===== config.mk =====
export PLATFORM = asap7
export DESIGN_NAME = tdm_demux_flat
export DESIGN_NICKNAME = d
export VERILOG_FILES = /design/src/rtl/tdm_demux_if.sv /design/src/rtl/tdm_demux.sv /design/src/flat_wrapper.sv
export SDC_FILE = /design/constraint.sdc
export NUM_CORES = 1
export LEC_CHECK = 0
export ABC_AREA = 1
export ABC_CLOCK_PERIOD_IN_PS = 240
export BUFFER_PORTS_ARGS = -buffer_cell BUFx2_ASAP7_75t_R
export CAP_MARGIN = 20
export CORE_MARGIN = 1
export CORE_UTILIZATION = 47
export CORNER = TC
export DETAILED_ROUTE_END_ITERATION = 10
export GPL_TIMING_DRIVEN = 0
export PLACE_DENSITY = 0.77
export SYNTH_ARGS = -nofsm -noshare
export SYNTH_HDL_FRONTEND = slang
export SYNTH_SLANG_ARGS = --single-unit

===== constraint.sdc =====
# times in ps, capacitances in fF
create_clock -name clk -period 240 [get_ports clk]
set_clock_uncertainty 15 [all_clocks]
set_input_delay 48 -clock clk [delete_from_list [all_inputs] [get_ports clk]]
set_output_delay 48 -clock clk [all_outputs]
set_load 1 [all_outputs]

===== src/rtl/tdm_demux_if.sv =====
// tdm_demux_if: bundles the slot stream and the per-channel outputs of tdm_demux.
// master = upstream driver / observer, slave = the demultiplexer itself.
interface tdm_demux_if #(
   parameter int unsigned NUM_CH = 4,
   parameter int unsigned DATA_W = 8
);
   logic                     in_valid;
   logic [DATA_W-1:0]        in_data;
   logic                     in_sof;
   logic [NUM_CH*DATA_W-1:0] out_data;
   logic [NUM_CH-1:0]        out_valid;
   logic                     frame_done;
   logic                     sync_err;
   logic                     locked;

   modport master (
      output in_valid, in_data, in_sof,
      input  out_data, out_valid, frame_done, sync_err, locked
   );

   modport slave (
      input  in_valid, in_data, in_sof,
      output out_data, out_valid, frame_done, sync_err, locked
   );
endinterface


===== src/rtl/tdm_demux.sv =====
// tdm_demux: 1-to-NUM_CH TDM demultiplexer with frame alignment tracking.
// Optional macro TDM_DEMUX_FRAME_LATCH_EN: slot words collect in a shadow
// buffer and reach out_data only as a complete frame, all channels at once.
module tdm_demux #(
   parameter int unsigned NUM_CH = 4,
   parameter int unsigned DATA_W = 8
) (
   input  logic         clk,
   input  logic         rst_n,
   tdm_demux_if.slave   bus
);
   localparam int unsigned     SW   = $clog2(NUM_CH);
   localparam logic [SW-1:0]   LAST = SW'(NUM_CH - 1);

   typedef enum logic {HUNT, LOCKED} state_t;

   state_t          state, state_nxt;
   logic [SW-1:0]   slot_cnt, slot_nxt;
   logic [SW-1:0]   wr_ch;
   logic            wr_en;
   logic            err_nxt;
   logic            last_nxt;

   // State and slot position register
   always_ff @(posedge clk or negedge rst_n) begin
      if (!rst_n) begin
         state    <= HUNT;
         slot_cnt <= '0;
      end else begin
         state    <= state_nxt;
         slot_cnt <= slot_nxt;
      end
   end

   // Next-state, slot position and write steering for the current beat
   always_comb begin
      state_nxt = state;
      slot_nxt  = slot_cnt;
      wr_en     = 1'b0;
      wr_ch     = '0;
      err_nxt   = 1'b0;
      if (bus.in_valid) begin
         unique case (state)
            HUNT: begin
               if (bus.in_sof) begin
                  wr_en     = 1'b1;
                  slot_nxt  = SW'(1);
                  state_nxt = LOCKED;
               end
            end
            LOCKED: begin
               if (bus.in_sof) begin
                  // an early SOF restarts the frame at slot 0
                  err_nxt  = (slot_cnt != '0);
                  wr_en    = 1'b1;
                  slot_nxt = SW'(1);
               end else if (slot_cnt == '0) begin
                  // missing SOF: drop the beat and re-acquire
                  err_nxt   = 1'b1;
                  state_nxt = HUNT;
               end else begin
                  wr_en    = 1'b1;
                  wr_ch    = slot_cnt;
                  slot_nxt = (slot_cnt == LAST) ? '0 : slot_cnt + 1'b1;
               end
            end
            default: state_nxt = HUNT;
         endcase
      end
      last_nxt = wr_en && (wr_ch == LAST);
   end

   // Status flags: pulses plus locked mirroring the state register
   always_ff @(posedge clk or negedge rst_n) begin
      if (!rst_n) begin
         bus.frame_done <= 1'b0;
         bus.sync_err   <= 1'b0;
         bus.locked     <= 1'b0;
      end else begin
         bus.frame_done <= last_nxt;
         bus.sync_err   <= err_nxt;
         bus.locked     <= (state_nxt == LOCKED);
      end
   end

`ifdef TDM_DEMUX_FRAME_LATCH_EN
   logic [NUM_CH*DATA_W-1:0] shadow, shadow_upd;

   // Shadow contents including the word being written this cycle
   always_comb begin
      shadow_upd = shadow;
      if (wr_en) shadow_upd[wr_ch*DATA_W +: DATA_W] = bus.in_data;
   end

   // Collect slots in the shadow; publish only a completed frame
   always_ff @(posedge clk or negedge rst_n) begin
      if (!rst_n) begin
         shadow        <= '0;
         bus.out_data  <= '0;
         bus.out_valid <= '0;
      end else begin
         if (wr_en) shadow <= shadow_upd;
         if (last_nxt) bus.out_data <= shadow_upd;
         bus.out_valid <= last_nxt ? '1 : '0;
      end
   end
`else
   logic [NUM_CH-1:0] wr_onehot;

   // Channel strobe for the slot being written
   always_comb begin
      wr_onehot = '0;
      if (wr_en) wr_onehot[wr_ch] = 1'b1;
   end

   // Per-slot update of the addressed channel register
   always_ff @(posedge clk or negedge rst_n) begin
      if (!rst_n) begin
         bus.out_data  <= '0;
         bus.out_valid <= '0;
      end else begin
         if (wr_en) bus.out_data[wr_ch*DATA_W +: DATA_W] <= bus.in_data;
         bus.out_valid <= wr_onehot;
      end
   end
`endif
endmodule


===== src/flat_wrapper.sv =====
// flat-port wrapper written by rule: the top's interface ports become plain ports
module tdm_demux_flat 
#(
   parameter int unsigned NUM_CH = 4,
   parameter int unsigned DATA_W = 8
)
  (clk, rst_n, bus_in_valid, bus_in_data, bus_in_sof, bus_out_data, bus_out_valid, bus_frame_done, bus_sync_err, bus_locked);
  tdm_demux_if #(.NUM_CH(NUM_CH), .DATA_W(DATA_W)) bus_i ();
  input  logic clk;
  input  logic rst_n;
  input wire logic [$bits(bus_i.in_valid)-1:0] bus_in_valid;
  input wire logic [$bits(bus_i.in_data)-1:0] bus_in_data;
  input wire logic [$bits(bus_i.in_sof)-1:0] bus_in_sof;
  output wire logic [$bits(bus_i.out_data)-1:0] bus_out_data;
  output wire logic [$bits(bus_i.out_valid)-1:0] bus_out_valid;
  output wire logic [$bits(bus_i.frame_done)-1:0] bus_frame_done;
  output wire logic [$bits(bus_i.sync_err)-1:0] bus_sync_err;
  output wire logic [$bits(bus_i.locked)-1:0] bus_locked;
  assign bus_i.in_valid = bus_in_valid;
  assign bus_i.in_data = bus_in_data;
  assign bus_i.in_sof = bus_in_sof;
  assign bus_out_data = bus_i.out_data;
  assign bus_out_valid = bus_i.out_valid;
  assign bus_frame_done = bus_i.frame_done;
  assign bus_sync_err = bus_i.sync_err;
  assign bus_locked = bus_i.locked;
  tdm_demux #(.NUM_CH(NUM_CH), .DATA_W(DATA_W)) u_core (.clk(clk), .rst_n(rst_n), .bus(bus_i));
endmodule

# --- After elaboration in Yosys (flattened, before gate mapping) ---
# Index checks and enable logic that the tools add are counted.
op_classes:
  bitwise: 1
  n_lt_le_gt_ge: 2
  n_reduce_logical: 5
  shift: 2
  eq_ne: 4
  muxes: 22
  n_div: 0
  n_mul: 0
  n_addsub: 2
ops:
  columns: ["operator", "count"]
  rows:
  - ["negation 5 -> 34 bit", 1]
  - ["variable shift 8 x 34 -> 32 bit (first input constant)", 1]
  - ["indexed part select 8 x 34 -> 32 bit", 1]
  - ["bitwise mux 32 bit", 1]
  - ["two-way mux 2 bit", 8]
  - ["two-way mux 1 bit", 9]
  - ["equality test 2 bit (second input constant)", 2]
  - ["two-way mux 4 bit", 1]
  - ["case mux 2 bit (2 select lines)", 1]
  - ["less-than comparator 2 x 3 -> 1 bit (second input constant)", 1]
  - ["!= test 3 bit (second input constant)", 1]
  - ["AND reduction 3 bit", 1]
  - ["adder 2 x 1 -> 2 bit (second input constant)", 1]
  - ["demux 1 bit (select 2 bit)", 1]
  - [">= comparator 2 x 1 -> 1 bit (second input constant)", 1]
  - ["logical AND 1 bit", 2]
  - ["zero test 2 bit", 1]
  - ["!= test 2 bit (second input constant)", 1]
  - ["case mux 1 bit (2 select lines)", 1]
  - ["nonzero test 2 bit", 1]
  - ["NOT 1 bit", 1]
word_totals:
  wordCells: 44
  latchBits: 0
  n_memories: 0
  ff_bits: 41
  romBits: 0
  mem_bits_rw: 0

# --- Longest topological paths before layout ---
# Gate-level depths: netlist of the first run.
depth:
  word_depth: 10
  depth_mapped: 6
  depth_no_buf: 5

# --- Worst setup path after synthesis of the first run ---
# OpenSTA, ideal clock, no wires.
synth_path:
  path_kind: "register -> register"
  from: "register u_core.slot_cnt[0]"
  to: "register, netlist name u_core.bus.out_data[27]"
  arrival_time_ps: 192.0
  setup_ps: 21.6
  required_ps: 203.4
  path_buffers: 2
  path_stages_with_launch: 6
  synth_period_minus_slack_ps: 228.6
  slack_ps: 11.4
  cell_sequence: "DFFASRHQNx1 BUFx6f NOR3x2 BUFx6f NAND3x1 NAND2x2"
synth_via:
  elab_chain_len: 8
  word_cells_on_any_way: 13
synth_rtl:
  columns: ["item", "line", "text"]
  rows:
  - ["from (decl)", "tdm_demux.sv:18", "logic [SW-1:0] slot_cnt, slot_nxt;"]
  - ["from (signal assigned)", "tdm_demux.sv:31", "slot_cnt <= slot_nxt;"]
  - ["zero test 2 bit", "tdm_demux.sv:57", "end else if (slot_cnt == '0) begin"]
  - ["two-way mux 2 bit", "tdm_demux.sv:57", null]
  - ["two-way mux 2 bit", "tdm_demux.sv:52", "if (bus.in_sof) begin"]
  - ["two-way mux 2 bit", "tdm_demux.sv:43", "unique case (state)"]
  - ["two-way mux 2 bit", "tdm_demux.sv:42", "if (bus.in_valid) begin"]
  - ["negation 5 -> 34 bit", "tdm_demux.sv:122", "if (wr_en) bus.out_data[wr_ch*DATA_W +: DATA_W] <= bus.in_data;"]
  - ["indexed part select 8 x 34 -> 32 bit / variable shift 8 x 34 -> 32 bit (equally long branches)", "tdm_demux.sv:122", null]
  - ["bitwise mux 32 bit", "tdm_demux.sv:122", null]
# Several ways; a longest one is shown, not always the timed one.
# A chain may end at the register's enable or synchronous reset.

==> results of run 1 <==
repair_timing:
action	in CTS	in global routing
pin swaps	1	2
hold endpoints to repair	2	0
endpoints found under the setup margin	12	9
setup buffers	6	0
resized for setup	2	1
cloned	0	1
hold buffers	2	0
through the flow:
step	setup slack, ps	TNS [ps]	area [µm²]
after floorplan	11.4	0	34.5
after global placement	-1.92	-3.27	39.7
after detailed placement	-4.19	-19.2	39.7
after CTS	2.75	0	41.1
after global routing	-5.01	-5.01	41.2
final	2.97	0	41.2
Yosys cell counts (2+ instances only):
cell,instances
AO21x1,9
AOI21x1,10
BUFx3,2
NOR2x2,2
BUFx6f,6
NAND2x2,10
NAND2x1,13
NOR3x1,9
AND2x2,5
NAND3x1,16
DFFASRHQNx1,40
INVx8,2
NOR2x1,19
INVx1,41
OAI21x1,18
layout make-up:
type / instances / share of cell area
Tie cell: 40 / 0.0425
Inverter: 46 / 0.0567
Buffer: 11 / 0.0365
Tap cell: 60 / 0.0425
Sequential cell: 40 / 0.368
Multi-Input combinational cell: 114 / 0.334
Clock buffer: 8 / 0.0166
Timing Repair inverter: 1 / 0.00177
Timing Repair Buffer: 56 / 0.101
metal layers:
metal,GRT usage,routed length (µm),up-vias,part of all wire
M1,-,-,806,-
M2,0.160,219,1137,0.38
M3,0.139,287,117,0.49
M4,0.0216,51,32,0.087
M5,0.0248,25,0,0.043
M6,0,0,0,0
M7,0,0,-,0
power groups by stage:
stage	Clock, mW	Sequential [mW]	Combinational, mW
2_1_floorplan	0	0.307	0.311
3_5_place_dp	0	0.310	0.423
4_1_cts	0.106	0.303	0.435
3_3_place_gp	0	0.309	0.417
6_report	0.106	0.303	0.431
5_1_grt	0.111	0.306	0.456
critical path, cell delays in order (launching register included):
cell         delay, ps
DFFASRHQNx1         67
BUFx6f              25
INVx2                9
BUFx2               19
worst paths after layout:
kind	from	endpoint	slack, ps	cells after the start
max	u_core.state	bus_locked	3	3
min	bus_in_valid	u_core.state	5	3
max reg2reg	u_core.state	u_core.bus.out_data[17]	8	6
min reg2reg	u_core.bus.out_data[13]	u_core.bus.out_data[13]	47	3
max in group asynchronous	rst_n	u_core.bus.out_data[7]	165	1
min in group asynchronous	rst_n	u_core.bus.out_data[19]	7	1
kinds of logic after synthesis:
kind of cell / share of synthesized area
other cells: 0.00134
flops: 0.463
simple gates: 0.293
buf+inv: 0.116
compound gates: 0.127
sequential cells by signal, summed over array words and instances, names as in the netlist:
| register | flops |
|---|---|
| u_core.bus.frame_done | 1 |
| u_core.state | 1 |
| u_core.bus.sync_err | 1 |
| u_core.bus.out_valid | 3 |
| u_core.slot_cnt | 2 |
| u_core.bus.out_data | 32 |
==> summary.md, run 1 <==
| Metric | Value |
|---|---|
| Grt ovf | `0` |
| Number of global-route vias before repair | `between 1,500 and 2,000` |
| Status | `finished, final reports clean` |
| CTS tree | `done` |
| Area of the multi-input gates | `between 10 and 15 µm²` |
| Commonest non-fill, non-tap cells in the layout | `BUFx2, INVx1, DFFASRHQNx1, TIEHIx1, NOR2x1` |
| CP required | `177 ps` |
| Worst Hold Class | `input pin to flop` |
| Vias per cell | `5.56` |
| CP arrival | `~170 ps` |
| 1st-pass router iterations | `3` |
| Filler cell count in the final layout | `a little over 400` |
| Die H | `~10 µm` |
| Reg area | `about 15 µm²` |
| Register area share after synthesis | `0.463` |
| DP Wirelength | `around 430 µm` |
| Slew @ Worst Pin | `about 180 ps` |
| Top post-synthesis cells by area | `DFFASRHQNx1, NAND3x1, OAI21x1` |
| Routed wire length per instance | `between 1.5 and 2 µm` |
| Antenna cells | `0` |
| H-tree levels | `2` |
| Post-synthesis cell area | `about 33 µm²` |
| FP Rows | `30` |
| VDD IR-drop max | `0.00415 V` |
| Clock Sinks | `40` |
| Final min period | `around 240 ps` |
| First DRT Iteration DRCs | `28` |
| Cells after synthesis | `212` |
| Final worst-path cycle share | `0.988` |
| Combinational fraction of design power | `0.514` |
| Max Cap Viol | `0` |
| # port buffers | `48` |
| Nets | `around 330` |
| Fin. Hold Viols | `0` |
| Sw Ratio | `0.409` |
| Async SR Flop Fraction | `1.00` |
| Initial Utilization | `0.486` |
| Yosys warning count | `1` |
| Primary FF master, synth | `DFFASRHQNx1` |
| Top Ports | `51` |
| Number of remaining DRC errors | `0` |
| Crit path max fanout | `4` |
| Area grow syn2layout | `25.7%` |
| Cell Pwr Density | `20,400 nW/µm²` |
| Via count | `between 2,000 and 2,500` |
| Slew headroom | `0.447` |
| Final setup violation count | `0` |
| Fmax | `4.22 GHz` |
| Non-Filler Instances | `between 300 and 400` |
| Clk Latency, worst-skew pair | `between 50 and 60 ps` |
| Die X | `roughly 10 µm` |
| Die Area | `around 110 µm²` |
| Total GRT Usage | `0.0703` |
| Final hold slack | `4.70 ps` |
| Top cell type's share of synthesized area | `0.463` |
| Mapped Avg Cell Area | `around 0.15 µm²` |
| Core box area | `between 60 and 70 µm²` |
| Final Max Slew Viols | `0` |
| Num CTS Buffers | `5` |
| CTS clk-pin slew, worst paths | `37 ps` |
| WS Path Type | `flop to output pin` |
| Largest net degree at the start of global routing | `between 40 and 50` |
| Final Util | `0.611` |
| CP Launch Type | `flop` |
| Clock power frac | `0.126` |
| WL final | `583 µm` |
| CTS root buf | `BUFx2` |
| RePlAce Congestion | `around 0.51` |
| Switching power | `roughly 340 µW` |
| Distinct cells, synth | `25` |
| First-pass GRT wire length | `approximately 950 µm` |
| Seq pwr share | `0.360` |
| Fraction of layout cells with a size suffix above 1 | `0.323` |
| Internal power | `just under 500 µW` |
| Leak Pwr | `roughly 25 nW` |
| Clock Path Buffers | `2` |
| Final ANT Viol Nets | `0` |
| Yosys top cell by area | `DFFASRHQNx1` |
| Synth Register Bits | `40` |
| Power, Total | `between 800 and 900 µW` |
| Placed cell count | `around 360` |
| Unrepaired setup endpoints after global routing | `yes` |
| CP Capture Type | `output pin` |
| Leading cell type in the layout, fill and taps excluded | `BUFx2` |
No activity file was read; power rests on OpenSTA's default activity.
==> inputs of run 2 (changes only) <==
--- a/config.mk
+++ b/config.mk
@@ -15,6 +15,8 @@
 export DETAILED_ROUTE_END_ITERATION = 10
 export GPL_TIMING_DRIVEN = 0
 export PLACE_DENSITY = 0.77
+export RECOVER_POWER = 25
+export SKIP_LAST_GASP = 1
 export SYNTH_ARGS = -nofsm -noshare
 export SYNTH_HDL_FRONTEND = slang
 export SYNTH_SLANG_ARGS = --single-unit
==> run 2 against run 1 <==
Final area is essentially flat. Clock power about the same. Sequential share of layout area about the same. Worst setup slack better by 2.2 ps. Largest power group unchanged.
==> summary.md, run 2 (synthesized netlist as in run 1, its figures left out) <==
| Metric | Value |
|---|---|
| Initial Utilization | `0.486` |
| Fmax | `4.26 GHz` |
| Cell Pwr Density | `about 20,000 nW/µm²` |
| Max Cap Viol | `0` |
| Commonest non-fill, non-tap cells in the layout | `BUFx2, INVx1, DFFASRHQNx1, TIEHIx1, NOR2x1` |
| Sequence of cells on the critical path | `BUFx6f -> INVx3 -> BUFx3` |
| First DRT Iteration DRCs | `28` |
| Status | `finished, final reports clean` |
| Largest Register | `u_core.bus.out_data` |
| Fraction of layout cells with a size suffix above 1 | `0.323` |
| 1st-pass router iterations | `3` |
| Final hold slack | `~4.6 ps` |
| DP Wirelength | `431 µm` |
| CTS root buf | `BUFx2` |
| Leading cell type in the layout, fill and taps excluded | `BUFx2` |
| Wl on M2 | `roughly 220 µm` |
| CP Capture Type | `output pin` |
| Non-Filler Instances | `between 300 and 400` |
| FP Rows | `30` |
| Die H | `around 10 µm` |
| Placed cell count | `359` |
| WS Path Type | `flop to output pin` |
| Grt ovf | `0` |
| Worst stage delay on the critical path | `around 67 ps` |
| R2r setup slk | `6 ps` |
| First-pass GRT wire length | `951 µm` |
| VDD IR-drop max | `0.00415 V` |
| Unrepaired setup endpoints after global routing | `yes` |
| Final min period | `between 200 and 250 ps` |
| Slew @ Worst Pin | `176 ps` |
| Worst Hold Class | `input pin to flop` |
| CP max-delay cell | `DFFASRHQNx1` |
| Area grow syn2layout | `25.8%` |
| CTS clk-pin slew, worst paths | `between 30 and 40 ps` |
| Via count | `~2,100` |
| CP required | `between 150 and 200 ps` |
| Clk Latency, worst-skew pair | `roughly 54 ps` |
| Clock Path Buffers | `2` |
| CP top delay family | `flip-flops` |
| Power, Total | `between 800 and 900 µW` |
| RePlAce Congestion | `0.513` |
| Final worst-path cycle share | `0.978` |
| H-tree levels | `2` |
| Slew headroom | `0.449` |
| Crit path buf inv count | `3` |
| M4 WL post-DR | `about 52 µm` |
| Post-route cell area | `between 40 and 50 µm²` |
| Final Max Slew Viols | `0` |
| Final setup violation count | `0` |
| Routed wire length per instance | `roughly 1.5 µm` |
| Final ANT Viol Nets | `0` |
| Crit path max fanout | `4` |
| M3 routed WL | `around 290 µm` |
| Total GRT Usage | `0.0703` |
| CTS tree | `done` |
| # port buffers | `48` |
| Antenna cells | `0` |
| Placed cell area | `39.7 µm²` |
| Clock Sinks | `40` |
| Filler cell count in the final layout | `402` |
| Fin. Hold Viols | `0` |
| Top layer in use | `M5` |
| Die Area | `107 µm²` |
| Largest regs | `u_core.bus.out_data x32, u_core.bus.out_valid x3, u_core.slot_cnt x2` |
| Number of global-route vias before repair | `1,955` |
| Number of remaining DRC errors | `0` |
| Num CTS Buffers | `5` |
| Core box area | `67.4 µm²` |
| CP Launch Type | `flop` |
| Nets | `327` |
| Vias per cell | `about 5.6` |
| Largest net degree at the start of global routing | `slightly above 40` |
| CP arrival | `around 170 ps` |
| Max FFs per register | `32` |
| Die X | `~10 µm` |
| Top Ports | `51` |
| Leak Pwr | `roughly 26 nW` |
| WL final | `roughly 580 µm` |
-- run 2: layout make-up --
type	count	area, µm²	share of cell area
well taps	60	1.75	0.0425
multi-input cells	114	13.7	0.333
plain buffers	11	1.50	0.0365
flip-flops and latches	40	15.2	0.368
repair buffers	56	4.18	0.102
tie cells	40	1.75	0.0425
clock buffers	8	0.685	0.0166
repair inverters	1	0.0729	0.00177
inverters	46	2.35	0.0570
-- run 2: metrics by stage --
step                setup WS (ps)  utilization  TNS [ps]
global placement            -1.92        0.589     -3.27
CTS                        -0.809        0.610     -1.25
detailed placement          -4.19        0.589     -19.2
floorplan                    11.4            -         0
global route                -1.93        0.611     -5.61
finish                       5.20        0.611         0
-- run 2: path summary, 6_finish.rpt --
kind                                            to                    start  cells after the start
max reg2reg                u_core.bus.out_data[17]             u_core.state                      6
min                                   u_core.state             bus_in_valid                      3
max in group asynchronous   u_core.bus.out_data[7]                    rst_n                      1
max                                     bus_locked             u_core.state                      3
min in group asynchronous  u_core.bus.out_data[19]                    rst_n                      1
min reg2reg                u_core.bus.out_data[13]  u_core.bus.out_data[13]                      3
-- run 2: layer usage --
metal,up-vias,global-route usage
M1,806,-
M2,1134,0.160
M3,121,0.139
M4,32,0.0216
M5,0,0.0248
M6,0,0
M7,-,0
-- run 2: power by group --
group	total (mW)	internal [mW]	switching (mW)	leakage, nW
sequential	0.303	0.279	0.0236	6.67
clock	0.106	0.0432	0.0624	0.716
combinational	0.432	0.175	0.258	18.1
total	0.841	0.497	0.344	25.5
-- run 2: timing repair --
action | CTS | global route
endpoints found under the setup margin | 12 | 9
setup buffers | 6 | 0
endpoints found under the hold margin | 2 | 0
resized for setup | 1 | 4
hold buffers | 2 | 0
gates cloned | 0 | 1
pin swaps | 1 | 0
-- run 2: worst min-delay path: cells and delay by family --
family | cells | cell delay, ps
buffers and inverters | 2 | 36
AO/OA/AOI/OAI | 1 | 11
==> inputs of run 3 (changes only) <==
--- a/config.mk
+++ b/config.mk
@@ -7,9 +7,9 @@
 export LEC_CHECK = 0
 export ABC_AREA = 1
 export ABC_CLOCK_PERIOD_IN_PS = 240
-export BUFFER_PORTS_ARGS = -buffer_cell BUFx2_ASAP7_75t_R
+export BUFFER_PORTS_ARGS = -buffer_cell BUFx4_ASAP7_75t_R
 export CAP_MARGIN = 20
-export CORE_MARGIN = 1
+export CORE_MARGIN = 0.75
 export CORE_UTILIZATION = 47
 export CORNER = TC
 export DETAILED_ROUTE_END_ITERATION = 10
==> run 3 against run 2 <==
Non-clock buffer count rose by 6. Sequential share of layout area down 1.7 points. Clock power about the same. Cell count increased by 1.6%. Final area grew 4.9%. Core utilization increased by 3.0 points. Sequential power hardly changed. Combinational power rose by 12%. Worst setup slack lost 0.61 ps. Critical path depth up 3. Largest cell class unchanged. Largest power group unchanged. Highest routed layer unchanged.
==> summary.md, run 3 (synthesized netlist as in run 1, its figures left out) <==
| Metric | Value |
|---|---|
| Final ANT Viol Nets | `0` |
| CTS clk-pin slew, worst paths | `about 34 ps` |
| RePlAce Congestion | `0.525` |
| 1st-pass router iterations | `2` |
| Largest regs | `u_core.bus.out_data x32, u_core.bus.out_valid x3, u_core.slot_cnt x2` |
| Final Max Slew Viols | `0` |
| Area grow syn2layout | `31.9%` |
| Number of global-route vias before repair | `2,060` |
| Internal power | `between 500 and 600 µW` |
| Area of the multi-input gates | `approximately 14 µm²` |
| Crit path max fanout | `10` |
| Final worst-path cycle share | `0.981` |
| Sw Ratio | `0.385` |
| Nets | `roughly 330` |
| Leak Pwr | `~29 nW` |
| Max FFs per register | `32` |
| Hold path startpoint | `bus_in_valid` |
| Combinational fraction of design power | `0.543` |
| Hold Crit Depth | `3` |
| Antenna cells | `0` |
| First DRT Iteration DRCs | `14` |
| Final min period | `around 240 ps` |
| FP Rows | `30` |
| Clock Sinks | `40` |
| Placed cell area | `between 40 and 50 µm²` |
| Num CTS Buffers | `5` |
| Clock Path Buffers | `2` |
| Die X | `slightly below 10 µm` |
| CP arrival | `258 ps` |
| First-pass GRT wire length | `approximately 940 µm` |
| CTS root buf | `BUFx2` |
| # port buffers | `48` |
| Clock power frac | `0.117` |
| CP Launch Type | `flop` |
| Setup_tns | `0 ps` |
| Core box area | `just under 70 µm²` |
| Die H | `roughly 10 µm` |
| DP Wirelength | `421 µm` |
| Final setup violation count | `0` |
| R2R Path End | `u_core.bus.out_data[30]` |
| Leading cell type in the layout, fill and taps excluded | `BUFx4` |
| Seq pwr share | `0.340` |
| Total GRT Usage | `0.0765` |
| Top Ports | `51` |
| Max Cap Viol | `0` |
| CTS tree | `done` |
| FF-to-FF path depth | `6` |
| Slew @ Worst Pin | `approximately 170 ps` |
| Final hold slack | `around 8.1 ps` |
| Die Area | `between 90 and 100 µm²` |
| CP Capture Type | `flop` |
| Grt ovf | `0` |
| Filler cell count in the final layout | `roughly 360` |
| R2r setup slk | `roughly 4.6 ps` |
| Number of remaining DRC errors | `0` |
| Cell Pwr Density | `between 20,000 and 25,000 nW/µm²` |
| Fraction of layout cells with a size suffix above 1 | `0.335` |
| Final Util | `0.641` |
| Clk Latency, worst-skew pair | `between 50 and 60 ps` |
| Commonest non-fill, non-tap cells in the layout | `BUFx4, INVx1, DFFASRHQNx1, TIEHIx1, NOR2x1` |
| H-tree levels | `2` |
| Vias per cell | `about 5.6` |
| Worst r2r src | `u_core.state` |
| Initial Utilization | `0.486` |
| Routed wire length per instance | `about 1.5 µm` |
| Post-route cell area | `43.2 µm²` |
| Placed cell count | `between 300 and 400` |
| CP required | `~260 ps` |
| WS Path Type | `flop to flop` |
| Unrepaired setup endpoints after global routing | `yes` |
| VDD IR-drop max | `slightly below 0.005 V` |
| Slew headroom | `0.455` |
| Fin. Hold Viols | `0` |
| Largest Register | `u_core.bus.out_data` |
| Status | `finished, final reports clean` |
| Worst Hold Class | `input pin to flop` |
| Reg area | `approximately 15 µm²` |
| Non-Filler Instances | `approximately 380` |
| Via count | `2,132` |
| WL final | `~580 µm` |
| Fmax | `4.25 GHz` |
| Switching power | `344 µW` |
| Hold Path End | `u_core.state` |
| Largest net degree at the start of global routing | `around 40` |
-- run 3: changes by cell type in the layout (fill, tap and decap cells not counted) --
| cell | delta |
|---|---|
| BUFx2 | -46 |
| BUFx4 | +46 |
| BUFx3 | +3 |
| BUFx6f | +2 |
| BUFx4f | +1 |
-- run 3: worst max-delay path by stage --
stage                                   from                 endpoint  slack (ps)  cells after the start
after floorplan           u_core.slot_cnt[0]  u_core.bus.out_data[27]          11                      5
after global routing            u_core.state   u_core.bus.out_data[8]          -3                      7
after CTS                       u_core.state  u_core.bus.out_data[21]          -5                      6
after detailed placement  u_core.slot_cnt[0]  u_core.bus.out_data[26]          -4                      6
after global placement    u_core.slot_cnt[0]  u_core.bus.out_data[26]          -2                      6
final                           u_core.state  u_core.bus.out_data[30]           5                      6
-- run 3: timing repair --
item,4_1_cts,5_1_grt
endpoints found under the setup margin,11,10
setup buffers,4,8
pin swaps,1,1
gates cloned,0,1
hold endpoints to repair,42,0
gates resized for setup,1,4
hold buffers,3,0
-- run 3: layout make-up --
cell class | instances | share of cell area
flip-flops and latches | 40 | 0.351
multi-input cells | 114 | 0.318
repair buffers | 63 | 0.145
inverters | 46 | 0.0543
well taps | 60 | 0.0405
tie cells | 40 | 0.0405
plain buffers | 10 | 0.0331
clock buffers | 8 | 0.0159
repair inverters | 1 | 0.00169
-- run 3: critical path, stage by stage, from the launching register on --
cell and delay (ps):
DFFASRHQNx1 67, BUFx6f 25, BUFx3 20, NOR3x2 26
BUFx6f 33, NAND3x1 16, NAND2x2 15
-- run 3: metrics by stage --
stage | power [mW] | setup WS (ps)
after global placement | 0.770 | -2.09
after detailed placement | 0.776 | -3.70
final | 0.892 | 4.59
after CTS | 0.885 | -4.66
after global routing | 0.928 | -2.79
after floorplan | 0.618 | 11.4
-- run 3: layer usage --
layer	share of wire	wire length, µm	global-route usage	up-vias
M4	0.079	46	0.0279	35
M7	0	0	0	-
M5	0.034	20	0.0235	0
M6	0	0	0	0
M1	-	-	-	819
M3	0.51	296	0.157	100
M2	0.37	217	0.165	1178
-- run 3: power groups by stage --
stage          combinational [mW]  clock (mW)  sequential (mW)
6_report                    0.484       0.105            0.303
3_5_place_dp                0.466           0            0.310
4_1_cts                     0.475       0.106            0.304
3_3_place_gp                0.461           0            0.309
2_1_floorplan               0.311           0            0.307
5_1_grt                     0.511       0.111            0.306
